Note: the PDK is modified. The flow below ran on ASAP7 with modified .lib files, in which the cells' delays, pin capacitances and power were randomly rescaled. The results are therefore not those of the original ASAP7. The other PDK files (.lef, .gds, wire RC) are unchanged.

<file path="src/rtl/chan_packet_snapphase_ctrl.sv">
// Phase-snapshot capture sequencer: arm/trigger/abort control, qualified sample writes to the snapshot BRAM, status word.
// Optional build macro SNAPPHASE_TIMESTAMP_EN records the trigger-cycle timestamp at address 0.
module chan_packet_snapphase_ctrl #(
  parameter int unsigned ADDR_W = 10,
  parameter int unsigned DATA_W = 32,
  parameter int unsigned CHAN_W = 8
) (
  input  logic              user_clk,
  input  logic              user_rst_n,
  input  logic [31:0]       ctrl,
  input  logic              trig,
  input  logic              in_valid,
  input  logic [CHAN_W-1:0] in_chan,
  input  logic [DATA_W-1:0] in_data,
  output logic              bram_we,
  output logic [ADDR_W-1:0] bram_addr,
  output logic [DATA_W-1:0] bram_data,
  output logic              done,
  output logic [31:0]       snap_status
);
  localparam int unsigned CNT_W = ADDR_W + 1;
  localparam logic [CNT_W-1:0] LAST_ADDR = CNT_W'({ADDR_W{1'b1}});

  typedef enum logic [1:0] {S_IDLE, S_ARMED, S_CAPTURE, S_DONE} state_e;

  state_e            state_q, state_d;
  logic [2:0]        ctrl_q;
  logic              arm_edge, force_edge, abort_edge, trig_hit, qual;
  logic              all_chans_q, latch_sel;
  logic [CHAN_W-1:0] sel_chan_q;
  logic [CNT_W-1:0]  count_q, count_d;
  logic              we_d;
  logic [ADDR_W-1:0] addr_d;
  logic [DATA_W-1:0] data_d;
  logic              unused_ctrl;

  assign arm_edge    = ctrl[0] & ~ctrl_q[0];
  assign force_edge  = ctrl[1] & ~ctrl_q[1];
  assign abort_edge  = ctrl[2] & ~ctrl_q[2];
  assign trig_hit    = trig | force_edge;
  assign qual        = in_valid & (all_chans_q | (in_chan == sel_chan_q));
  assign unused_ctrl = ^{ctrl[31:CHAN_W+8], ctrl[7:4]};

`ifdef SNAPPHASE_TIMESTAMP_EN
  logic [31:0] ts_q;

  // Free-running timestamp, sampled on the trigger cycle
  always_ff @(posedge user_clk or negedge user_rst_n) begin
    if (!user_rst_n) ts_q <= '0;
    else             ts_q <= ts_q + 32'd1;
  end
`endif

  always_ff @(posedge user_clk or negedge user_rst_n) begin
    if (!user_rst_n) state_q <= S_IDLE;
    else             state_q <= state_d;
  end

  // Abort has priority over every other transition, including a simultaneous arm
  always_comb begin
    state_d = state_q;
    if (abort_edge) begin
      state_d = S_IDLE;
    end else begin
      case (state_q)
        S_IDLE, S_DONE: if (arm_edge) state_d = S_ARMED;
        S_ARMED:        if (trig_hit) state_d = S_CAPTURE;
        S_CAPTURE:      if (qual && (count_q == LAST_ADDR)) state_d = S_DONE;
        default:        state_d = S_IDLE;
      endcase
    end
  end

  // Next values of the write port, word count and channel selection
  always_comb begin
    we_d      = 1'b0;
    addr_d    = bram_addr;
    data_d    = bram_data;
    count_d   = count_q;
    latch_sel = 1'b0;
    if (!abort_edge) begin
      case (state_q)
        S_IDLE, S_DONE: begin
          if (arm_edge) begin
            count_d   = '0;
            latch_sel = 1'b1;
          end
        end
        S_ARMED: begin
`ifdef SNAPPHASE_TIMESTAMP_EN
          if (trig_hit) begin
            we_d    = 1'b1;
            addr_d  = '0;
            data_d  = DATA_W'(ts_q);
            count_d = CNT_W'(1);
          end
`endif
        end
        S_CAPTURE: begin
          if (qual) begin
            we_d    = 1'b1;
            addr_d  = ADDR_W'(count_q);
            data_d  = in_data;
            count_d = count_q + CNT_W'(1);
          end
        end
        default: ;
      endcase
    end
  end

  always_ff @(posedge user_clk or negedge user_rst_n) begin
    if (!user_rst_n) begin
      ctrl_q      <= '0;
      count_q     <= '0;
      sel_chan_q  <= '0;
      all_chans_q <= 1'b0;
      bram_we     <= 1'b0;
      bram_addr   <= '0;
      bram_data   <= '0;
      done        <= 1'b0;
      snap_status <= '0;
    end else begin
      ctrl_q      <= ctrl[2:0];
      count_q     <= count_d;
      bram_we     <= we_d;
      bram_addr   <= addr_d;
      bram_data   <= data_d;
      done        <= (state_d == S_DONE);
      // Status trails the state/count registers by one cycle
      snap_status <= {done,
                      (state_q == S_ARMED) || (state_q == S_CAPTURE),
                      (state_q == S_ARMED),
                      29'(count_q)};
      if (latch_sel) begin
        sel_chan_q  <= ctrl[CHAN_W+7:8];
        all_chans_q <= ctrl[3];
      end
    end
  end

endmodule
</file>
<file path="config.mk">
export PLATFORM = asap7
export DESIGN_NAME = chan_packet_snapphase_ctrl
export DESIGN_NICKNAME = d
export VERILOG_FILES = /design/src/rtl/chan_packet_snapphase_ctrl.sv
export SDC_FILE = /design/constraint.sdc
export NUM_CORES = 1
export LEC_CHECK = 0
export BUFFER_PORTS_ARGS = -buffer_cell BUFx2_ASAP7_75t_R
export CAP_MARGIN = 20
export CORE_UTILIZATION = 45
export CORNER = TC
export CTS_CLUSTER_DIAMETER = 20
export DETAILED_ROUTE_END_ITERATION = 16
export PLACE_DENSITY = 0.71
export SETUP_SLACK_MARGIN = 10.0
export SYNTH_ARGS = -nofsm -noshare
export SYNTH_HDL_FRONTEND = slang
export SYNTH_SLANG_ARGS = --single-unit
export TC_NLDM_LIB_FILES = /design/modified/asap7sc7p5t_AO_RVT_TT_nldm_211120.lib /design/modified/asap7sc7p5t_INVBUF_RVT_TT_nldm_220122.lib /design/modified/asap7sc7p5t_OA_RVT_TT_nldm_211120.lib /design/modified/asap7sc7p5t_SIMPLE_RVT_TT_nldm_211120.lib /design/modified/asap7sc7p5t_SEQ_RVT_TT_nldm_220123.lib
</file>
<file path="constraint.sdc">
# times in ps, capacitances in fF
create_clock -name user_clk -period 381 [get_ports user_clk]
set_clock_uncertainty 5 [all_clocks]
set_input_delay 19.05 -clock user_clk [delete_from_list [all_inputs] [get_ports user_clk]]
set_output_delay 19.05 -clock user_clk [all_outputs]
set_load 0.5 [all_outputs]
</file>
<file path="asap7_excerpts/config.mk">
# Some lines of asap7/config.mk
# The design's config.mk overrides what is set with ?=.
export DONT_USE_CELLS          = *x1p*_ASAP7* *xp*_ASAP7*
export DONT_USE_CELLS          += SDF* ICG*
export IO_PLACER_H             ?= M4
export IO_PLACER_V             ?= M5
export MIN_ROUTING_LAYER       ?= M2
export MIN_CLK_ROUTING_LAYER   ?= M4
export MAX_ROUTING_LAYER       ?= M7
</file>
<file path="asap7_excerpts/tech.lef">
# Some lines of asap7/lef/asap7_tech_1x_201209.lef
LAYER M2
  TYPE ROUTING ;
  DIRECTION HORIZONTAL ;
  WIDTH 0.018 ;
  PITCH 0.045 0.036 ;
END M2
LAYER M3
  TYPE ROUTING ;
  DIRECTION VERTICAL ;
  PITCH 0.036 ;
  WIDTH 0.018 ;
END M3
LAYER M4
  TYPE ROUTING ;
  DIRECTION HORIZONTAL ;
  PITCH 0.048 ;
  WIDTH 0.024 ;
END M4
LAYER M5
  TYPE ROUTING ;
  DIRECTION VERTICAL ;
  PITCH 0.048 ;
  WIDTH 0.024 ;
END M5
LAYER M6
  TYPE ROUTING ;
  DIRECTION HORIZONTAL ;
  PITCH 0.064 ;
  WIDTH 0.032 ;
END M6
LAYER M7
  TYPE ROUTING ;
  DIRECTION VERTICAL ;
  PITCH 0.064 ;
  WIDTH 0.032 ;
  TYPE ROUTING ;
  DIRECTION VERTICAL ;
END M7
# Some lines of asap7/lef/asap7sc7p5t_28_R_1x_220121a.lef
SITE asap7sc7p5t
  CLASS CORE ;
  SIZE 0.054 BY 0.270 ;
END asap7sc7p5t
</file>
<file path="asap7_excerpts/setRC.tcl">
# Some lines of asap7/setRC.tcl
# kohm/um and fF/um, for estimates until the routed wires are extracted.
set_layer_rc -layer M2 -resistance 4.62311E-02 -capacitance 1.84542E-01
set_layer_rc -layer M3 -resistance 3.63251E-02 -capacitance 1.53955E-01
set_layer_rc -layer M4 -resistance 2.03083E-02 -capacitance 1.89434E-01
set_layer_rc -layer M5 -resistance 1.93005E-02 -capacitance 1.71593E-01
set_layer_rc -layer M6 -resistance 1.18619E-02 -capacitance 1.76146E-01
set_layer_rc -layer M7 -resistance 1.25311E-02 -capacitance 1.47030E-01
set_wire_rc -signal -resistance 3.23151E-02 -capacitance 1.73323E-01
set_wire_rc -clock -resistance 5.13971E-02 -capacitance 1.44549E-01
</file>
<file path="asap7_excerpts/modified/cells.lib">
/* modified .lib: these are not the original PDK's values */
/* Excerpt of the modified library that the flow read. It holds, for a selection of cell families,
   the type with the most instances after synthesis (run 1). It also covers part of the worst setup
   path after layout (run 1). Some of that path's arcs have their delay table, with only the index
   points near the path's slews and loads. Where several tables fit an arc's edges, the slowest sets
   its delay; tables that set no delay on this path are left out. Further tables are examples, with
   their first few index points only. All files have the units and conditions of the first. Other
   cells, attributes and tables are omitted. */
/* /design/modified/asap7sc7p5t_AO_RVT_TT_nldm_211120.lib (modified) */
library (asap7sc7p5t_AO_RVT_TT_nldm_211120) {
  delay_model : table_lookup;
  capacitive_load_unit (1,ff);
  leakage_power_unit : "1pW";
  time_unit : "1ps";
  voltage_unit : "1V";
  nom_voltage : 0.7;
  lu_table_template (delay_template_7x7_x1) {
    variable_1 : input_net_transition;
    variable_2 : total_output_net_capacitance;
  }
  power_lut_template (power_template_7x7_x1) {
    variable_1 : input_transition_time;
    variable_2 : total_output_net_capacitance;
  }
  cell (AO21x1_ASAP7_75t_R) {
    area : 0.08748;
    leakage_power () {
      value : 89.7864;
    }
    pin (Y) {
      direction : output;
      function : "(A1 * A2) + (B)";
      max_capacitance : 46.08;
      internal_power () {
        related_pin : "B";
        when : "(!A1 * !A2)";
        rise_power (power_template_7x7_x1) {
          index_1 ("5, 10, 20");
          index_2 ("0.72, 1.44, 2.88");
          values ( \
            "0.0737826, 0.076742, 0.0791648", \
            "0.0707458, 0.073538, 0.0760499", \
            "0.0677703, 0.0701236, 0.0732935" \
          );
        }
      }
    }
    pin (A1) {
      direction : input;
      capacitance : 0.556025;
    }
    pin (A2) {
      direction : input;
      capacitance : 0.57002;
    }
    pin (B) {
      direction : input;
      capacitance : 0.570737;
    }
  }
  cell (AOI22x1_ASAP7_75t_R) {
    area : 0.1458;
    pin (Y) {
      direction : output;
      function : "(!A1 * !B1) + (!A1 * !B2) + (!A2 * !B1) + (!A2 * !B2)";
      max_capacitance : 46.08;
      timing () {
        related_pin : "A2";
        timing_sense : negative_unate;
        timing_type : combinational;
        when : "(A1 * !B1 * B2)";
        cell_rise (delay_template_7x7_x1) {
          index_1 ("40, 80, 160");
          index_2 ("0.72, 1.44");
          values ( \
            "22.2177, 26.4664", \
            "28.8683, 34.5734", \
            "38.0949, 45.5606" \
          );
        }
      }
    }
    pin (A1) {
      direction : input;
      capacitance : 1.07125;
    }
    pin (A2) {
      direction : input;
      capacitance : 1.20547;
    }
    pin (B1) {
      direction : input;
      capacitance : 0.977455;
    }
    pin (B2) {
      direction : input;
      capacitance : 1.12135;
    }
  }
}
/* /design/modified/asap7sc7p5t_INVBUF_RVT_TT_nldm_220122.lib (modified) */
library (asap7sc7p5t_INVBUF_RVT_TT_nldm_211120) {
  lu_table_template (delay_template_7x7_x1) {
    variable_1 : input_net_transition;
    variable_2 : total_output_net_capacitance;
  }
  cell (BUFx2_ASAP7_75t_R) {
    area : 0.0729;
    leakage_power () {
      value : 135.062;
    }
    pin (Y) {
      direction : output;
      function : "A";
      max_capacitance : 92.16;
    }
    pin (A) {
      direction : input;
      capacitance : 0.65182;
    }
  }
  cell (BUFx3_ASAP7_75t_R) {
    area : 0.08748;
    pin (Y) {
      direction : output;
      function : "A";
      max_capacitance : 92.16;
      timing () {
        related_pin : "A";
        timing_sense : positive_unate;
        timing_type : combinational;
        cell_fall (delay_template_7x7_x1) {
          index_1 ("5, 10, 20, 40");
          index_2 ("23.04, 46.08");
          values ( \
            "31.4736, 50.2656", \
            "32.7702, 51.5741", \
            "35.3713, 54.1555", \
            "40.261, 59.0132" \
          );
        }
      }
    }
    pin (A) {
      direction : input;
      capacitance : 0.7681;
    }
  }
  cell (INVx1_ASAP7_75t_R) {
    area : 0.04374;
    leakage_power () {
      value : 32.7416;
    }
    pin (Y) {
      direction : output;
      function : "!A";
      max_capacitance : 46.08;
      timing () {
        related_pin : "A";
        timing_sense : negative_unate;
        timing_type : combinational;
        cell_rise (delay_template_7x7_x1) {
          index_1 ("5, 10, 20");
          index_2 ("0.72, 1.44");
          values ( \
            "8.91022, 12.6952", \
            "11.2222, 14.9845", \
            "14.9552, 19.6965" \
          );
        }
      }
    }
    pin (A) {
      direction : input;
      capacitance : 0.663323;
    }
  }
}
/* /design/modified/asap7sc7p5t_OA_RVT_TT_nldm_211120.lib (modified) */
library (asap7sc7p5t_OA_RVT_TT_nldm_211120) {
  lu_table_template (delay_template_7x7_x1) {
    variable_1 : input_net_transition;
    variable_2 : total_output_net_capacitance;
  }
  cell (OA21x2_ASAP7_75t_R) {
    area : 0.10206;
    leakage_power () {
      value : 152.927;
    }
    pin (Y) {
      direction : output;
      function : "(A1 * B) + (A2 * B)";
      max_capacitance : 92.16;
      timing () {
        related_pin : "A2";
        timing_sense : positive_unate;
        timing_type : combinational;
        cell_fall (delay_template_7x7_x1) {
          index_1 ("20, 40");
          index_2 ("5.76, 11.52");
          values ( \
            "44.9605, 57.0748", \
            "52.236, 64.2796" \
          );
        }
      }
    }
    pin (A1) {
      direction : input;
      capacitance : 0.532497;
    }
    pin (A2) {
      direction : input;
      capacitance : 0.561495;
    }
    pin (B) {
      direction : input;
      capacitance : 0.549748;
    }
  }
}
/* /design/modified/asap7sc7p5t_SIMPLE_RVT_TT_nldm_211120.lib (modified) */
library (asap7sc7p5t_SIMPLE_RVT_TT_nldm_211120) {
  lu_table_template (delay_template_7x7_x1) {
    variable_1 : input_net_transition;
    variable_2 : total_output_net_capacitance;
  }
  power_lut_template (power_template_7x7_x1) {
    variable_1 : input_transition_time;
    variable_2 : total_output_net_capacitance;
  }
  cell (AND4x1_ASAP7_75t_R) {
    area : 0.10206;
    leakage_power () {
      value : 107.79;
    }
    pin (Y) {
      direction : output;
      function : "(A * B * C * D)";
      max_capacitance : 46.08;
      timing () {
        related_pin : "A";
        timing_sense : positive_unate;
        timing_type : combinational;
        cell_rise (delay_template_7x7_x1) {
          index_1 ("5, 10");
          index_2 ("0.72, 1.44, 2.88");
          values ( \
            "31.9636, 36.9701, 45.4422", \
            "33.3336, 38.3829, 46.7925" \
          );
        }
      }
      internal_power () {
        related_pin : "D";
        rise_power (power_template_7x7_x1) {
          index_1 ("5, 10, 20");
          index_2 ("0.72, 1.44");
          values ( \
            "0.0755521, 0.0782271", \
            "0.0731651, 0.0757655", \
            "0.0699763, 0.0724605" \
          );
        }
      }
    }
    pin (A) {
      direction : input;
      capacitance : 0.660028;
    }
    pin (B) {
      direction : input;
      capacitance : 0.613298;
    }
    pin (C) {
      direction : input;
      capacitance : 0.609727;
    }
    pin (D) {
      direction : input;
      capacitance : 0.630235;
    }
  }
  cell (MAJx2_ASAP7_75t_R) {
    area : 0.13122;
    leakage_power () {
      value : 141.582;
    }
    pin (Y) {
      direction : output;
      function : "(A * B) + (A * C) + (B * C)";
      max_capacitance : 92.16;
      timing () {
        related_pin : "A";
        timing_sense : positive_unate;
        timing_type : combinational;
        cell_rise (delay_template_7x7_x1) {
          index_1 ("5, 10, 20");
          index_2 ("1.44, 2.88, 5.76");
          values ( \
            "15.2645, 17.9732, 22.5723", \
            "16.3036, 19.0069, 23.6057", \
            "18.5821, 21.2748, 25.8731" \
          );
        }
      }
    }
    pin (A) {
      direction : input;
      capacitance : 0.705189;
    }
    pin (B) {
      direction : input;
      capacitance : 1.3307;
    }
    pin (C) {
      direction : input;
      capacitance : 1.13163;
    }
  }
  cell (NAND2x1_ASAP7_75t_R) {
    area : 0.08748;
    leakage_power () {
      value : 55.6537;
    }
    pin (Y) {
      direction : output;
      function : "(!A) + (!B)";
      max_capacitance : 46.08;
      timing () {
        related_pin : "A";
        timing_sense : negative_unate;
        timing_type : combinational;
        cell_rise (delay_template_7x7_x1) {
          index_1 ("5, 10, 20");
          index_2 ("0.72, 1.44");
          values ( \
            "11.7261, 15.0757", \
            "13.6645, 17.124", \
            "17.7983, 21.1926" \
          );
        }
      }
    }
    pin (A) {
      direction : input;
      capacitance : 0.970379;
    }
    pin (B) {
      direction : input;
      capacitance : 0.970524;
    }
  }
  cell (NOR2x1_ASAP7_75t_R) {
    area : 0.08748;
    leakage_power () {
      value : 44.3139;
    }
    pin (Y) {
      direction : output;
      function : "(!A * !B)";
      max_capacitance : 46.08;
      timing () {
        related_pin : "A";
        timing_sense : negative_unate;
        timing_type : combinational;
        cell_rise (delay_template_7x7_x1) {
          index_1 ("5, 10, 20");
          index_2 ("0.72, 1.44, 2.88");
          values ( \
            "12.2499, 15.953, 23.2483", \
            "14.2345, 17.9669, 25.3", \
            "17.3855, 21.5386, 28.9111" \
          );
        }
      }
    }
    pin (A) {
      direction : input;
      capacitance : 0.981333;
    }
    pin (B) {
      direction : input;
      capacitance : 0.996836;
    }
  }
  cell (OR4x1_ASAP7_75t_R) {
    area : 0.10206;
    leakage_power () {
      value : 48.8548;
    }
    pin (Y) {
      direction : output;
      function : "(A) + (B) + (C) + (D)";
      max_capacitance : 46.08;
      timing () {
        related_pin : "C";
        timing_sense : positive_unate;
        timing_type : combinational;
        cell_fall (delay_template_7x7_x1) {
          index_1 ("20, 40, 80");
          index_2 ("0.72, 1.44");
          values ( \
            "36.7011, 40.5418", \
            "40.3279, 44.1563", \
            "45.9704, 49.9698" \
          );
        }
      }
    }
    pin (A) {
      direction : input;
      capacitance : 0.524634;
    }
    pin (B) {
      direction : input;
      capacitance : 0.485632;
    }
    pin (C) {
      direction : input;
      capacitance : 0.482044;
    }
    pin (D) {
      direction : input;
      capacitance : 0.499164;
    }
  }
  cell (TIEHIx1_ASAP7_75t_R) {
    area : 0.04374;
    leakage_power () {
      value : 0.587478;
    }
    pin (H) {
      direction : output;
      function : "1";
    }
  }
  cell (XNOR2x1_ASAP7_75t_R) {
    area : 0.17496;
    leakage_power () {
      value : 125.468;
    }
    pin (Y) {
      direction : output;
      function : "(A * B) + (!A * !B)";
      max_capacitance : 46.08;
      timing () {
        related_pin : "A";
        timing_sense : positive_unate;
        timing_type : combinational;
        when : "B";
        cell_fall (delay_template_7x7_x1) {
          index_1 ("10, 20, 40, 80");
          index_2 ("0.72, 1.44");
          values ( \
            "13.7682, 15.3511", \
            "16.0914, 17.7134", \
            "19.8669, 21.4828", \
            "25.0715, 26.8423" \
          );
        }
      }
    }
    pin (A) {
      direction : input;
      capacitance : 1.32202;
    }
    pin (B) {
      direction : input;
      capacitance : 1.31922;
    }
  }
}
/* /design/modified/asap7sc7p5t_SEQ_RVT_TT_nldm_220123.lib (modified) */
library (asap7sc7p5t_SEQ_RVT_TT_nldm_220123) {
  lu_table_template (delay_template_7x7) {
    variable_1 : input_net_transition;
    variable_2 : total_output_net_capacitance;
  }
  power_lut_template (passive_power_template_7x1) {
    variable_1 : input_transition_time;
  }
  cell (DFFASRHQNx1_ASAP7_75t_R) {
    area : 0.37908;
    leakage_power () {
      value : 334.724;
    }
    pin (QN) {
      direction : output;
      function : "IQN";
      max_capacitance : 46.08;
      timing () {
        related_pin : "CLK";
        timing_sense : non_unate;
        timing_type : rising_edge;
        cell_fall (delay_template_7x7) {
          index_1 ("10, 20, 40");
          index_2 ("0.72, 1.44, 2.88, 5.76");
          values ( \
            "57.8097, 64.048, 73.7716, 88.1407", \
            "61.4022, 67.6421, 77.3676, 91.7393", \
            "67.4562, 73.7036, 83.4321, 97.8081" \
          );
        }
      }
    }
    pin (CLK) {
      direction : input;
      capacitance : 0.564737;
      internal_power () {
        when : "(!D * !RESETN * !SETN * !QN)";
        rise_power (passive_power_template_7x1) {
          index_1 ("5, 10, 20");
          values ( \
            "0.309736, 0.306365, 0.300704" \
          );
        }
      }
    }
    pin (D) {
      direction : input;
      capacitance : 0.685248;
    }
    pin (RESETN) {
      direction : input;
      capacitance : 0.902544;
    }
    pin (SETN) {
      direction : input;
      capacitance : 1.31693;
    }
    ff (IQN,IQNN) {
      clear : "!SETN";
      clocked_on : "CLK";
      next_state : "!D";
      preset : "!RESETN";
    }
  }
}
</file>
(results with the modified .lib)
After elaboration in Yosys (flattened, before gate mapping)
Index checks and enable logic that the tools add are counted.
- output and inout bits: 76
- input bits: 76
- bits in registers: 83
- multiplexer cells: 14
- reduce and logical (&&, ||, !) cells: 7
- bitwise gates (word level): 10
- eq/ne operators: 8
- $add $sub $neg: 1
- operator list (kind ; number):
    $mux 11 ; 2
    $pmux 11 s2 ; 1
    $add 11x1->11 const B ; 1
    $eq 11x10->1 const B ; 1
    $eq 8x8->1 ; 1
    $mux 2 ; 4
    $eq 2x2->1 const B ; 3
    $mux 1 ; 6
    $pmux 2 s3 ; 1
    $and 1x1->1 ; 4
    $ne 2x2->1 const B ; 2
    $not 1->1 ; 4
    $reduce_and 4->1 ; 1
    $reduce_and 3->1 ; 1
    $eq 2x1->1 const B ; 1
    $logic_not 2->1 ; 1
    $or 1x1->1 ; 2
    $reduce_bool 2->1 ; 1
    $reduce_or 2->1 ; 1
    $logic_and 1x1->1 ; 1
    $logic_or 1x1->1 ; 1

Depth between registers and ports, before layout
Gate-level depths: netlist (run 1).
- depth in word-level cells: 8
- depth in mapped cells: 8
- depth with buffers taken out: 5

Worst setup path after synthesis (run 1)
No wires, ideal clock.
- path type: register -> register
- start point: register count_q[0]
- end point: register done
- buffers on the path: 0
- clock period less this slack: 304.3 ps
- data required time: 354.4 ps
- setup time: 21.6 ps
- data arrival time: 277.7 ps
- path slack: 76.7 ps
- stages on the path, launching flop included: 6
- path through: DFFASRHQNx1 -> OR5x2 -> NOR2x2 -> AND2x2 -> AND5x1 -> OA21x2
- word-level cells in the longest chain between the ends: 6
- ends and longest elaborated chain (element ; line ; source):
    from (decl) ; 31 ; logic [CNT_W-1:0] count_q, count_d;
    from (signal assigned) ; 125 ; count_q <= count_d;
    $eq 11x10->1 ; 68 ; S_CAPTURE: if (qual && (count_q == LAST_ADDR)) state_d = S_DONE;
    $logic_and 1x1->1 ; 68 ;
    $mux 2 ; 68 ;
    $pmux 2 s3 ; 65 ; case (state_q)
    $mux 2 ; 62 ; if (abort_edge) begin
    $eq 2x2->1 ; 129 ; done <= (state_d == S_DONE);
    to (signal assigned) ; 129 ;
    to (decl) ; 18 ; output logic done,
Every way passes these cells.
A chain may end at the register's enable or synchronous reset.

Worst setup path in the final report (run 1)
- start point: register sel_chan_q[4]
- end point: register bram_data[26]
- word-level cells in the longest chain between the ends: 4
- ends and longest elaborated chain (element ; line ; source):
    from (decl) ; 30 ; logic [CHAN_W-1:0] sel_chan_q;
    from (signal assigned) ; 136 ; sel_chan_q <= ctrl[CHAN_W+7:8];
    $eq 8x8->1 ; 41 ; assign qual = in_valid & (all_chans_q | (in_chan == sel_chan_q));
    $or 1x1->1 ; 41 ;
    $and 1x1->1 ; 41 ;
    $reduce_and 3->1 (no source line) ; - ;
    to (signal assigned) ; 128 ; bram_data <= data_d;
    to (decl) ; 17 ; output logic [DATA_W-1:0] bram_data,
Every way passes these cells.

The excerpt's cells in the synthesized netlist (run 1)
- instances and area (cell type ; number ; area (µm²)):
    DFFASRHQNx1 ; 83 ; 31.464
    INVx1 ; 73 ; 3.193
    AO21x1 ; 44 ; 3.849
    AND4x1 ; 43 ; 4.389
    BUFx2 ; 39 ; 2.843
    NOR2x1 ; 10 ; 0.875
    XNOR2x1 ; 8 ; 1.400
    OR4x1 ; 7 ; 0.714
    BUFx3 ; 6 ; 0.525
    AOI22x1 ; 4 ; 0.583
    NAND2x1 ; 4 ; 0.350
    OA21x2 ; 3 ; 0.306
    MAJx2 ; 1 ; 0.131
    TIEHIx1 ; 1 ; 0.044
    types not in the excerpt (19) ; 73 ; 7.377
    total ; 399 ; 58.043

Worst setup path after layout (run 1), arc by arc
With extracted wires. A load is pins plus wire; the timer also models wire resistance, so a delay can differ from the table's value at that load.
- path type: register -> register
- clock arrival at the launching flip-flop: 48.3 ps
- arc by arc (cell type ; arc ; edge in and out ; wire delay to the input (ps) ; input transition (ps) ; fanout ; output load (fF) ; arc delay (ps) ; output arrival (ps)):
    DFFASRHQNx1 ; CLK->QN ; rise->fall ; 0.0 ; 19.6 ; 2 ; 2.57 ; 75.1 ; 123.4
    XNOR2x1 ; A->Y ; fall->fall ; 0.1 ; 38.9 ; 1 ; 0.71 ; 19.6 ; 143.1
    OR4x1 ; D->Y ; fall->fall ; 0.1 ; 9.5 ; 2 ; 1.87 ; 40.9 ; 184.1
    OA21x2 ; A2->Y ; fall->fall ; 0.2 ; 21.4 ; 12 ; 7.59 ; 48.8 ; 233.1
    OR4x1 ; C->Y ; fall->fall ; 0.8 ; 40.0 ; 1 ; 0.81 ; 40.8 ; 274.8
    BUFx3 ; A->Y ; fall->fall ; 0.1 ; 14.9 ; 43 ; 38.41 ; 41.7 ; 316.5
    AOI22x1 ; A2->Y ; fall->rise ; 9.7 ; 81.0 ; 1 ; 1.02 ; 31.4 ; 357.6
- data arrival time: 357.7 ps
- data required time: 400.9 ps
- path slack: 43.2 ps

(results with the modified .lib)
==> results of run 1 <==
-- registers in the layout (all words and copies together) (netlist names) --
| signal | flops |
|---|---|
| bram_data | 32 |
| state_q | 2 |
| bram_addr | 10 |
| done | 1 |
| sel_chan_q | 8 |
| ctrl_q | 3 |
| all_chans_q | 1 |
| snap_status | 14 |
| bram_we | 1 |
| count_q | 11 |
-- layout by cell type, fill, tap and decap left out, types with 2 or more instances in the layout --
| cell type | n |
|---|---|
| AO21x2 | 2 |
| AND5x1 | 8 |
| INVx2 | 6 |
| AO32x1 | 6 |
| OR5x1 | 4 |
| OA211x2 | 2 |
| AND3x1 | 11 |
| INVx1 | 73 |
| OR2x2 | 5 |
| OA21x2 | 3 |
| BUFx8 | 2 |
| BUFx4 | 9 |
| BUFx2 | 172 |
| XNOR2x1 | 8 |
| TIELOx1 | 18 |
| OR3x1 | 5 |
| INVx4 | 2 |
| AOI22x1 | 4 |
| DFFASRHQNx1 | 83 |
| NAND2x1 | 4 |
| TIEHIx1 | 83 |
| AOI21x1 | 10 |
| NOR2x1 | 10 |
| OR4x1 | 7 |
| AND4x1 | 43 |
| BUFx3 | 11 |
| AO21x1 | 44 |
| AND2x2 | 6 |
-- cells in the mapped netlist (all sizes together) --
master | n | share of area [%]
OA211 | 2 | 0.40
AND5 | 8 | 1.6
AND3 | 12 | 1.8
AOI22 | 4 | 1.0
NOR2 | 11 | 1.8
XNOR2 | 8 | 2.4
DFFASRHQN | 83 | 54
AO221 | 2 | 0.53
OR2 | 5 | 0.75
TIEHI | 1 | 0.075
NAND2 | 4 | 0.60
INV | 79 | 6.1
OR5 | 5 | 1.0
BUF | 45 | 5.8
TIELO | 1 | 0.075
AO32 | 6 | 1.2
MAJ | 1 | 0.23
OR4 | 8 | 1.4
AND2 | 6 | 0.90
OR3 | 5 | 0.75
AOI21 | 10 | 2.0
AO21 | 46 | 7.0
OAI21 | 1 | 0.20
OA21 | 3 | 0.53
AND4 | 43 | 7.6
-- report_power, final --
group | switching (mW) | internal, mW | total (mW)
registers | 0.0573 | 0.419 | 0.476
logic | 0.223 | 0.184 | 0.407
clock network | 0.0956 | 0.0646 | 0.160
total | 0.375 | 0.668 | 1.04
-- what timing repair did --
item,in CTS,in global routing
endpoints found under the hold margin,81,1
setup buffers,0,0
hold buffers,57,1
-- stage by stage --
stage                     cells  instance area (um^2)
after CTS                   731                  76.4
after floorplan             498                  62.4
after global routing        732                  76.5
after global placement      660                  70.7
final                       732                  76.5
after detailed placement    660                  70.7
-- routing by layer --
metal / wire length (um) / track usage (%) / share of wire [%]
M2: 427 / 18.7 / 34
M3: 612 / 17.3 / 49
M4: 142 / 2.86 / 11
M5: 72 / 3.71 / 5.7
M6: 0 / 0 / 0
M7: 0 / 0 / 0
-- kinds of logic (layout without fill, tap and decap cells) --
| family | count (synthesis) | after routing |
|---|---|---|
| buffers and inverters | 124 | 276 |
| XOR/XNOR | 8 | 8 |
| AND/OR/NAND/NOR | 107 | 107 |
| adder cells (fa/ha/maj) | 1 | 1 |
| AO/OA/AOI/OAI | 74 | 74 |
| flip-flops | 83 | 83 |
| other | 2 | 101 |
-- layout make-up --
class | count | area (um^2) | area share, %
sequential | 83 | 31.5 | 41.1
multi-input combinational | 190 | 19.6 | 25.6
timing repair buffer | 183 | 13.6 | 17.7
tie | 101 | 4.42 | 5.78
inverter | 79 | 3.54 | 4.63
tap | 82 | 2.39 | 3.13
clock buffer | 12 | 1.34 | 1.75
clock inverter | 2 | 0.175 | 0.229
-- path summary, 6_finish.rpt --
| kind | startpoint | end | slack, ps |
|---|---|---|---|
| hold reg to reg | done | snap_status[31] | 54 |
| min in group user_clk | ctrl[8] | sel_chan_q[0] | 3 |
| hold / removal | user_rst_n | bram_data[27] | -5 |
| setup / recovery | sel_chan_q[4] | bram_data[26] | 43 |
| max in group asynchronous | user_rst_n | bram_addr[1] | 263 |
| setup reg to reg | sel_chan_q[4] | bram_data[26] | 43 |
==> metrics.md, run 1 <==
| Metric | Value |
|---|---|
| Status | `finished, violations left` |
| Failing checks | `hold timing` |
| Area growth syn-to-layout | `31.8%` |
| Routed Antenna Nets | `0` |
| Slowest-stage cell, CP | `DFFASRHQNx1` |
| Total negative slack | `0 ps` |
| Total grt overflow | `0` |
| Final Routed Wirelength | `1.25 mm` |
| Final worst setup slack | `43.2 ps` |
| Routed len/inst | `1.71 um` |
| Total die area | `178 um^2` |
| CP Depth | `6` |
| Largest delay share family, worst path | `simple AND/OR/NAND/NOR gates` |
| # IOs | `152` |
| Simple-Gate Fraction of Synth Area | `18.2%` |
| Total Power | `1.04 mW` |
| Global Route Usage Sum | `8.63%` |
| Maximum vdd drop | `7360 uV` |
| Worst hold-check path type | `input pin to async pin` |
| Nets | `723` |
| Setup slack at placement | `52.1 ps` |
| First-pass GRT wire length | `2.02 mm` |
| # fillers | `677` |
| Root Buffer | `BUFx4` |
| Post-route DRC violation count | `0` |
| DRT iter0 DRCs | `123` |
| Syn Inst Count | `399` |
| Endpoints failing setup | `0` |
| Mapped cell area | `58.0 um^2` |
| Min Tclk post-route | `338 ps` |
| PD cells | `13600 mW/mm^2` |
| Die height | `13.4 um` |
| Cell mode on critical path | `OR4x1` |
| Hold WS | `-4.93 ps` |
| Avg Cell Area, Syn | `0.145 um^2` |
| Fin. max-slew vios | `0` |
| CTS H-tree lvls | `3` |
| N_diodes | `0` |
| Drt via density | `6.23` |
| Post-synthesis adder-cell area fraction | `0.226%` |
| Core Box Area | `125 um^2` |
| Seq/Total Area, Yosys | `54.2%` |
| Finished Core Util | `61.2%` |
| CP max stage delay | `75 ps` |
| Worst-path clk slew | `21 ps` |
| Peak Freq | `2.96 GHz` |
| Worst-path maximum fanout | `43` |
| Final period util | `88.7%` |
| Drt first pass iters | `4` |
| Post-cts resize count | `0` |
| Detailed placer's ending HPWL | `867 um` |
| XOR/XNOR Fraction of Synth Area | `2.41%` |
| Max-cap violation count | `0` |
| Number of global-route vias before repair | `4291` |
| Complex-gate fraction of the synthesized area | `12.9%` |
| CTS max path bufs | `2` |
| # rows | `41` |
| TritonCTS sink count | `83` |
| WP data required | `401 ps` |
| Pleak | `47.5 nW` |
| Port-buffer cells | `113` |
| Final Hold Fails | `3` |
| Worst r2r path cells | `6` |
| Largest family of logic cells by synthesized area | `simple AND/OR/NAND/NOR gates` |
| Worst-Skew Late Latency | `49 ps` |
| Via count | `4557` |
| Worst slew pin tran | `207 ps` |
| Placer Congestion | `0.535` |
| Worst Path Arrival | `358 ps` |
| Startpoint types | `register` |
| Synth unique cells | `33` |
| WP buf/inv | `1` |
| Share of post-route cells with drive strength above 1 | `34.9%` |
| Yosys warning count | `1` |
| RSZ-0062 raised after global routing | `false` |
| CP Class | `register to register` |
| CP cell instances | `XNOR2x1 -> OR4x1 -> OA21x2 -> OR4x1 -> BUFx3 -> AOI22x1` |
| Setup crit end kind | `register` |
| Slew headroom | `35.3%` |
| Largest net degree at the start of global routing | `50` |
| FF+latch count, synth | `83` |
| Cts bufs inserted | `9` |
| Initial Util | `46.5%` |
| Die W | `13.4 um` |
| CTS tree | `done` |
(Power assumes the default switching activity.)
==> inputs of run 2 (changes only) <==
- CORE_ASPECT_RATIO: not set -> 1.25
(results with the modified .lib)
==> metrics.md, run 2 (same netlist as run 1, synthesis figures left out) <==
| Metric | Value |
|---|---|
| Endpoints failing setup | `0 (unchanged)` |
| DRT iter0 DRCs | `143 (was 123)` |
| Placed cell areas | `71.0 um^2 (was 70.7 um^2)` |
| Finished Core Util | `62.0% (was 61.2%)` |
| Die height | `14.7 um (was 13.4 um)` |
| Peak Freq | `2.90 GHz (was 2.96 GHz)` |
| WP buf/inv | `1 (unchanged)` |
| Total negative slack | `0 ps (unchanged)` |
| Most frequent cells in the layout | `BUFx2, DFFASRHQNx1, TIEHIx1 (unchanged)` |
| Area occupied by multi-input gates | `19.6 um^2 (unchanged)` |
| Core Box Area | `125 um^2 (about the same)` |
| CP Launch Point | `sel_chan_q[4] (unchanged)` |
| # rows | `46 (was 41)` |
| Slowest-stage cell, CP | `DFFASRHQNx1 (unchanged)` |
| Cell mode on critical path | `OR4x1 (unchanged)` |
| Worst hold-check path type | `input pin to register (was input pin to async pin)` |
| Via count | `4586 (was 4557)` |
| Worst Path Arrival | `366 ps (was 358 ps)` |
| Detailed placer's ending HPWL | `883 um (was 867 um)` |
| CP cell instances | `XNOR2x1 -> OR4x1 -> OA21x2 -> OR4x1 -> BUFx3 -> AOI22x1 (unchanged)` |
| Final Hold Fails | `0 (was 3)` |
| CP Class | `register to register (unchanged)` |
| Total die area | `179 um^2 (was 178 um^2)` |
| Status | `finished, final reports clean (was finished, violations left)` |
| Initial Util | `46.3% (was 46.5%)` |
| Pleak | `48.9 nW (was 47.5 nW)` |
| Largest net degree at the start of global routing | `48 (was 50)` |
| Slew headroom | `54.0% (was 35.3%)` |
| Post-route DRC violation count | `0 (unchanged)` |
| Worst flop-to-flop path startpoint | `sel_chan_q[4] (unchanged)` |
| Final Routed Wirelength | `1.30 mm (was 1.25 mm)` |
| Share of post-route cells with drive strength above 1 | `35.6% (was 34.9%)` |
| Worst slew pin tran | `147 ps (was 207 ps)` |
| Setup crit end kind | `register (unchanged)` |
| PD cells | `14000 mW/mm^2 (was 13600 mW/mm^2)` |
| TritonCTS sink count | `83 (unchanged)` |
| Nets | `728 (was 723)` |
| Setup slack at placement | `50.4 ps (was 52.1 ps)` |
| Biggest regs | `bram_data: 32 flops, snap_status: 14 flops, count_q: 11 flops (unchanged)` |
| Placed cells | `669 (was 660)` |
| Min Tclk post-route | `345 ps (was 338 ps)` |
| Post-cts resize count | `0 (unchanged)` |
| Max reg flops | `32 (unchanged)` |
| Hold WS | `4.73 ps (was -4.93 ps)` |
| Global Route Usage Sum | `8.89% (was 8.63%)` |
| WP data required | `402 ps (was 401 ps)` |
| R2R Setup Slk | `36 ps (was 43 ps)` |
| Worst-Skew Late Latency | `50 ps (was 49 ps)` |
| Worst-path clk slew | `22 ps (was 21 ps)` |
| Max-cap violation count | `0 (unchanged)` |
| Register area | `31.5 um^2 (unchanged)` |
| Number of global-route vias before repair | `4501 (was 4291)` |
| Min-delay src | `ctrl[3]` |
| Root Buffer | `BUFx4 (unchanged)` |
| CTS H-tree lvls | `3 (unchanged)` |
| CP max stage delay | `76 ps (was 75 ps)` |
| Drt first pass iters | `4 (unchanged)` |
| RSZ-0062 raised after global routing | `false (unchanged)` |
| Placer Congestion | `0.545 (was 0.535)` |
| CTS tree | `done (unchanged)` |
| Largest reg by FF count | `bram_data (unchanged)` |
| CTS max path bufs | `2 (unchanged)` |
| Cts bufs inserted | `9 (unchanged)` |
| Worst-path maximum fanout | `43 (unchanged)` |
| First-pass GRT wire length | `2.06 mm (was 2.02 mm)` |
| Final worst setup slack | `35.7 ps (was 43.2 ps)` |
| Leading cell type in the layout, fill and taps excluded | `BUFx2 (unchanged)` |
| Area growth syn-to-layout | `34.0% (was 31.8%)` |
| Total grt overflow | `0 (unchanged)` |
| Drt via density | `6.12 (was 6.23)` |
| Routed Antenna Nets | `0 (unchanged)` |
| Largest delay share family, worst path | `simple AND/OR/NAND/NOR gates (unchanged)` |
| Die W | `12.2 um (was 13.4 um)` |
| Total Power | `1.09 mW (was 1.04 mW)` |
| Non-Filler Instances | `749 (was 732)` |
| N_diodes | `0 (unchanged)` |
| Fin. max-slew vios | `0 (unchanged)` |
| Port-buffer cells | `113 (unchanged)` |
| Final period util | `90.6% (was 88.7%)` |
| # fillers | `693 (was 677)` |
| Routed len/inst | `1.74 um (was 1.71 um)` |
| # IOs | `152 (unchanged)` |
| Maximum vdd drop | `4360 uV (was 7360 uV)` |
| Startpoint types | `register (unchanged)` |
| Design Area, Final | `77.8 um^2 (was 76.5 um^2)` |
## run 2: worst min-delay path, cell delays in order
cell and delay, ps:
BUFx2 12, BUFx2 12, BUFx2 12, AO21x1 21
## run 2: layer usage
metal | share of wire (%) | GRT usage (%) | routed length, um
M3 | 52 | 19.1 | 681
M7 | 0 | 0 | 0
M6 | 0 | 0 | 0
M2 | 32 | 17.7 | 421
M5 | 6.4 | 3.97 | 83
M4 | 9.0 | 2.65 | 118
## run 2: path summary, 6_finish.rpt
kind	endpoint	depth (start not counted)
setup / recovery	bram_data[0]	6
hold / removal	all_chans_q	4
setup reg to reg	bram_data[0]	6
hold reg to reg	snap_status[31]	1
max in group asynchronous	bram_data[9]	6
min in group asynchronous	bram_data[22]	6
## run 2: repair_timing
action | 4_1_cts | 5_1_grt
hold endpoints to repair | 78 | 1
hold buffers | 63 | 1
setup buffers | 0 | 0
## run 2: cell type report
cell class / count / share of cell area [%]
Sequential cell: 83 / 40.4
Multi-Input combinational cell: 190 / 25.2
Timing Repair Buffer: 188 / 18.0
Tie cell: 101 / 5.68
Inverter: 79 / 4.55
Tap cell: 92 / 3.45
Clock buffer: 14 / 2.55
Clock inverter: 2 / 0.187
## run 2: where the power goes
part / total [mW] / internal, mW / switching (mW) / leakage, nW
Combinational: 0.407 / 0.185 / 0.222 / 30.4
Clock: 0.202 / 0.0987 / 0.103 / 2.72
Sequential: 0.477 / 0.419 / 0.0587 / 15.8
==> inputs of run 3 (changes only) <==
- ABC_AREA: not set -> 1
- CAP_MARGIN: 20 -> not set
(results with the modified .lib)
==> metrics.md, run 3 <==
| Metric | Value |
|---|---|
| Status | `finished, final reports clean (unchanged)` |
| Total negative slack | `0 ps (unchanged)` |
| Synth top area cells | `DFFASRHQNx1, OAI21x1, NAND2x1 (was DFFASRHQNx1, AND4x1, AO21x1)` |
| Post-cts resize count | `0 (unchanged)` |
| Largest reg by FF count | `bram_data (unchanged)` |
| Syn Inst Count | `394 (was 399)` |
| Worst-path maximum fanout | `31 (was 43)` |
| Peak Freq | `3.02 GHz (was 2.90 GHz)` |
| Worst-Skew Late Latency | `50 ps (about the same)` |
| Worst hold-check path type | `input pin to async pin (was input pin to register)` |
| Core Box Area | `130 um^2 (was 125 um^2)` |
| Area leader, netlist | `DFFASRHQNx1 (unchanged)` |
| Most frequent cells in the layout | `BUFx2, DFFASRHQNx1, TIEHIx1 (unchanged)` |
| Post-cts hold buffer count | `99 (was 63)` |
| Seq/Total Area, Yosys | `52.8% (was 54.2%)` |
| CTS H-tree lvls | `3 (unchanged)` |
| Sw frac | `34.9% (was 35.4%)` |
| Slowest-stage cell, CP | `DFFASRHQNx1 (unchanged)` |
| Drt first pass iters | `3 (was 4)` |
| FF+latch count, synth | `83 (unchanged)` |
| M4 wire length | `119 um (was 118 um)` |
| CP cell instances | `XOR2x2 -> NAND2x1 -> NOR2x1 -> AOI21x1 -> NOR3x2 -> BUFx6f -> NAND2x1 -> OAI21x1 (was XNOR2x1 -> OR4x1 -> OA21x2 -> OR4x1 -> BUFx3 -> AOI22x1)` |
| Detailed placer's ending HPWL | `813 um (was 883 um)` |
| Min Tclk post-route | `331 ps (was 345 ps)` |
| N_diodes | `0 (unchanged)` |
| Global Route Usage Sum | `8.05% (was 8.89%)` |
| Total die area | `183 um^2 (was 179 um^2)` |
| Cts bufs inserted | `9 (unchanged)` |
| Leading cell type in the layout, fill and taps excluded | `BUFx2 (unchanged)` |
| Synth unique cells | `30 (was 33)` |
| Yosys warning count | `1 (unchanged)` |
| Internal power | `0.711 mW (was 0.702 mW)` |
| Largest net degree at the start of global routing | `46 (was 48)` |
| # IOs | `152 (unchanged)` |
| Maximum vdd drop | `4540 uV (was 4360 uV)` |
| Share of the synthesized area in the top cell type | `52.8% (was 54.2%)` |
| Slew headroom | `53.3% (was 54.0%)` |
| PD cells | `13300 mW/mm^2 (was 14000 mW/mm^2)` |
| Initial Util | `45.7% (was 46.3%)` |
| Wire length on M3 | `597 um (was 681 um)` |
| Post-synth top flop | `DFFASRHQNx1 (unchanged)` |
| # fillers | `666 (was 693)` |
| # rows | `47 (was 46)` |
| Worst Path Arrival | `367 ps (was 366 ps)` |
| Avg Cell Area, Syn | `0.151 um^2 (was 0.145 um^2)` |
| WL M2 | `387 um (was 421 um)` |
| Die W | `12.3 um (was 12.2 um)` |
| CTS tree | `done (unchanged)` |
| Routed len/inst | `1.47 um (was 1.74 um)` |
| Area growth syn-to-layout | `38.0% (was 34.0%)` |
| CTS max path bufs | `2 (unchanged)` |
| CP max stage delay | `73 ps (was 76 ps)` |
| Number of global-route vias before repair | `4213 (was 4501)` |
| DRT iter0 DRCs | `54 (was 143)` |
| Port-buffer cells | `113 (unchanged)` |
| Post-route DRC violation count | `0 (unchanged)` |
| Biggest regs | `bram_data: 32 flops, snap_status: 14 flops, count_q: 11 flops (unchanged)` |
| Placer Congestion | `0.521 (was 0.545)` |
| Async S/R FF share, synth | `100% (unchanged)` |
| Cell mode on critical path | `NAND2x1 (was OR4x1)` |
| Via count | `4218 (was 4586)` |
| Final Hold Fails | `0 (unchanged)` |
| Nets | `768 (was 728)` |
| Drt via density | `5.33 (was 6.12)` |
| Finished Core Util | `63.1% (was 62.0%)` |
| Worst-path clk slew | `23 ps (was 22 ps)` |
| Mapped cell area | `59.5 um^2 (was 58.0 um^2)` |
| RSZ-0062 raised after global routing | `false (unchanged)` |
| First-pass GRT wire length | `1.93 mm (was 2.06 mm)` |
| Largest delay share family, worst path | `simple AND/OR/NAND/NOR gates (unchanged)` |
| Fin. max-slew vios | `0 (unchanged)` |
| Root Buffer | `BUFx4 (unchanged)` |
| Routed Antenna Nets | `0 (unchanged)` |
| WP data required | `417 ps (was 402 ps)` |
| Share of post-route cells with drive strength above 1 | `39.0% (was 35.6%)` |
| Die height | `14.9 um (was 14.7 um)` |
| WP buf/inv | `1 (unchanged)` |
| Clock group share of total power | `17.4% (was 18.6%)` |
| Combinational share of power | `36.6% (was 37.5%)` |
| Max reg flops | `32 (unchanged)` |
| Endpoints failing setup | `0 (unchanged)` |
| Placed cells | `676 (was 669)` |
| Total grt overflow | `0 (unchanged)` |
| Worst slew pin tran | `150 ps (was 147 ps)` |
| Max-cap violation count | `0 (unchanged)` |
| Final period util | `86.9% (was 90.6%)` |
| CP Class | `register to register (unchanged)` |
| Setup crit end kind | `register (unchanged)` |
| Post-CTS Setup Bufs | `0 (unchanged)` |
| Most instantiated library cell after synthesis | `DFFASRHQNx1 (unchanged)` |
| Pleak | `50.6 nW (was 48.9 nW)` |
| Top post-synthesis cells by count | `DFFASRHQNx1, INVx1, NAND2x1, OAI21x1, AO21x1 (was DFFASRHQNx1, INVx1, AO21x1, AND4x1, BUFx2)` |
| Startpoint types | `register (unchanged)` |
| Sequential Power Share | `46.1% (was 43.9%)` |
| Final Routed Wirelength | `1.16 mm (was 1.30 mm)` |
| Non-Filler Instances | `791 (was 749)` |
| TritonCTS sink count | `83 (unchanged)` |
| Net Switching | `0.381 mW (was 0.384 mW)` |
[run 3: stage by stage]
| step | total power [mW] | hold slack (ps) | cell area (um^2) | worst slack [ps] |
|---|---|---|---|---|
| 2_1_floorplan | 0.773 | -8.59 | 63.9 | 96.2 |
| 3_5_place_dp | 0.896 | 16.2 | 73.0 | 63.0 |
| 4_1_cts | 1.10 | 0.557 | 82.1 | 58.9 |
| 3_3_place_gp | 0.888 | 15.9 | 73.0 | 64.8 |
| 6_report | 1.09 | 0.910 | 82.1 | 49.8 |
| 5_1_grt | 1.13 | 0.0562 | 82.1 | 38.3 |
[run 3: cell type report]
cell class                      count  area, um^2  share of cell area [%]
Multi-Input combinational cell    199        21.6                    26.3
Clock inverter                      2       0.175                   0.213
Tie cell                          101        4.42                    5.38
Timing Repair Buffer              221        16.5                    20.1
Inverter                           77        3.47                    4.22
Sequential cell                    83        31.5                    38.3
Tap cell                           94        2.74                    3.34
Clock buffer                       14        1.78                    2.17
[run 3: path summary, 6_finish.rpt]
kind / from / depth (start not counted) / slack [ps] / to
worst max register to register: sel_chan_q[3] / 8 / 50 / bram_data[25]
min in group user_clk: ctrl[12] / 4 / 5 / sel_chan_q[4]
max in group asynchronous: user_rst_n / 5 / 301 / bram_we
worst min-delay path: user_rst_n / 5 / 0.9 / bram_data[8]
worst min register to register: done / 1 / 55 / snap_status[31]
worst max-delay path: sel_chan_q[3] / 8 / 50 / bram_data[25]
[run 3: power by group through the flow]
stage | clock (mW) | sequential, mW | combinational, mW
floorplan | 0 | 0.502 | 0.271
global placement | 0 | 0.509 | 0.380
detailed placement | 0 | 0.512 | 0.384
CTS | 0.192 | 0.504 | 0.403
global route | 0.200 | 0.510 | 0.424
finish | 0.190 | 0.503 | 0.400
[run 3: per-layer routing]
metal | track usage, % | part of all wire, % | vias up
M7 | 0 | 0 | -
M6 | 0 | 0 | 0
M5 | 3.50 | 4.8 | 0
M4 | 2.97 | 10 | 72
M3 | 16.8 | 51 | 235
M2 | 16.0 | 33 | 2239
M1 | - | - | 1672
[run 3: tightest hold or removal path: stages]
cell and delay, ps:
BUFx2 10, BUFx2 11, BUFx2 11, BUFx2 16, BUFx2 18
[run 3: logic make-up after synthesis]
kind of cell / count (synthesis) / synth area share (%)
and+or+nand+nor: 110 / 19.1
other: 2 / 0.147
buffers and inverters: 110 / 10.7
DFF: 83 / 52.8
AOI/OAI and AO/OA: 78 / 14.3
xor gates and xnor gates: 11 / 2.96
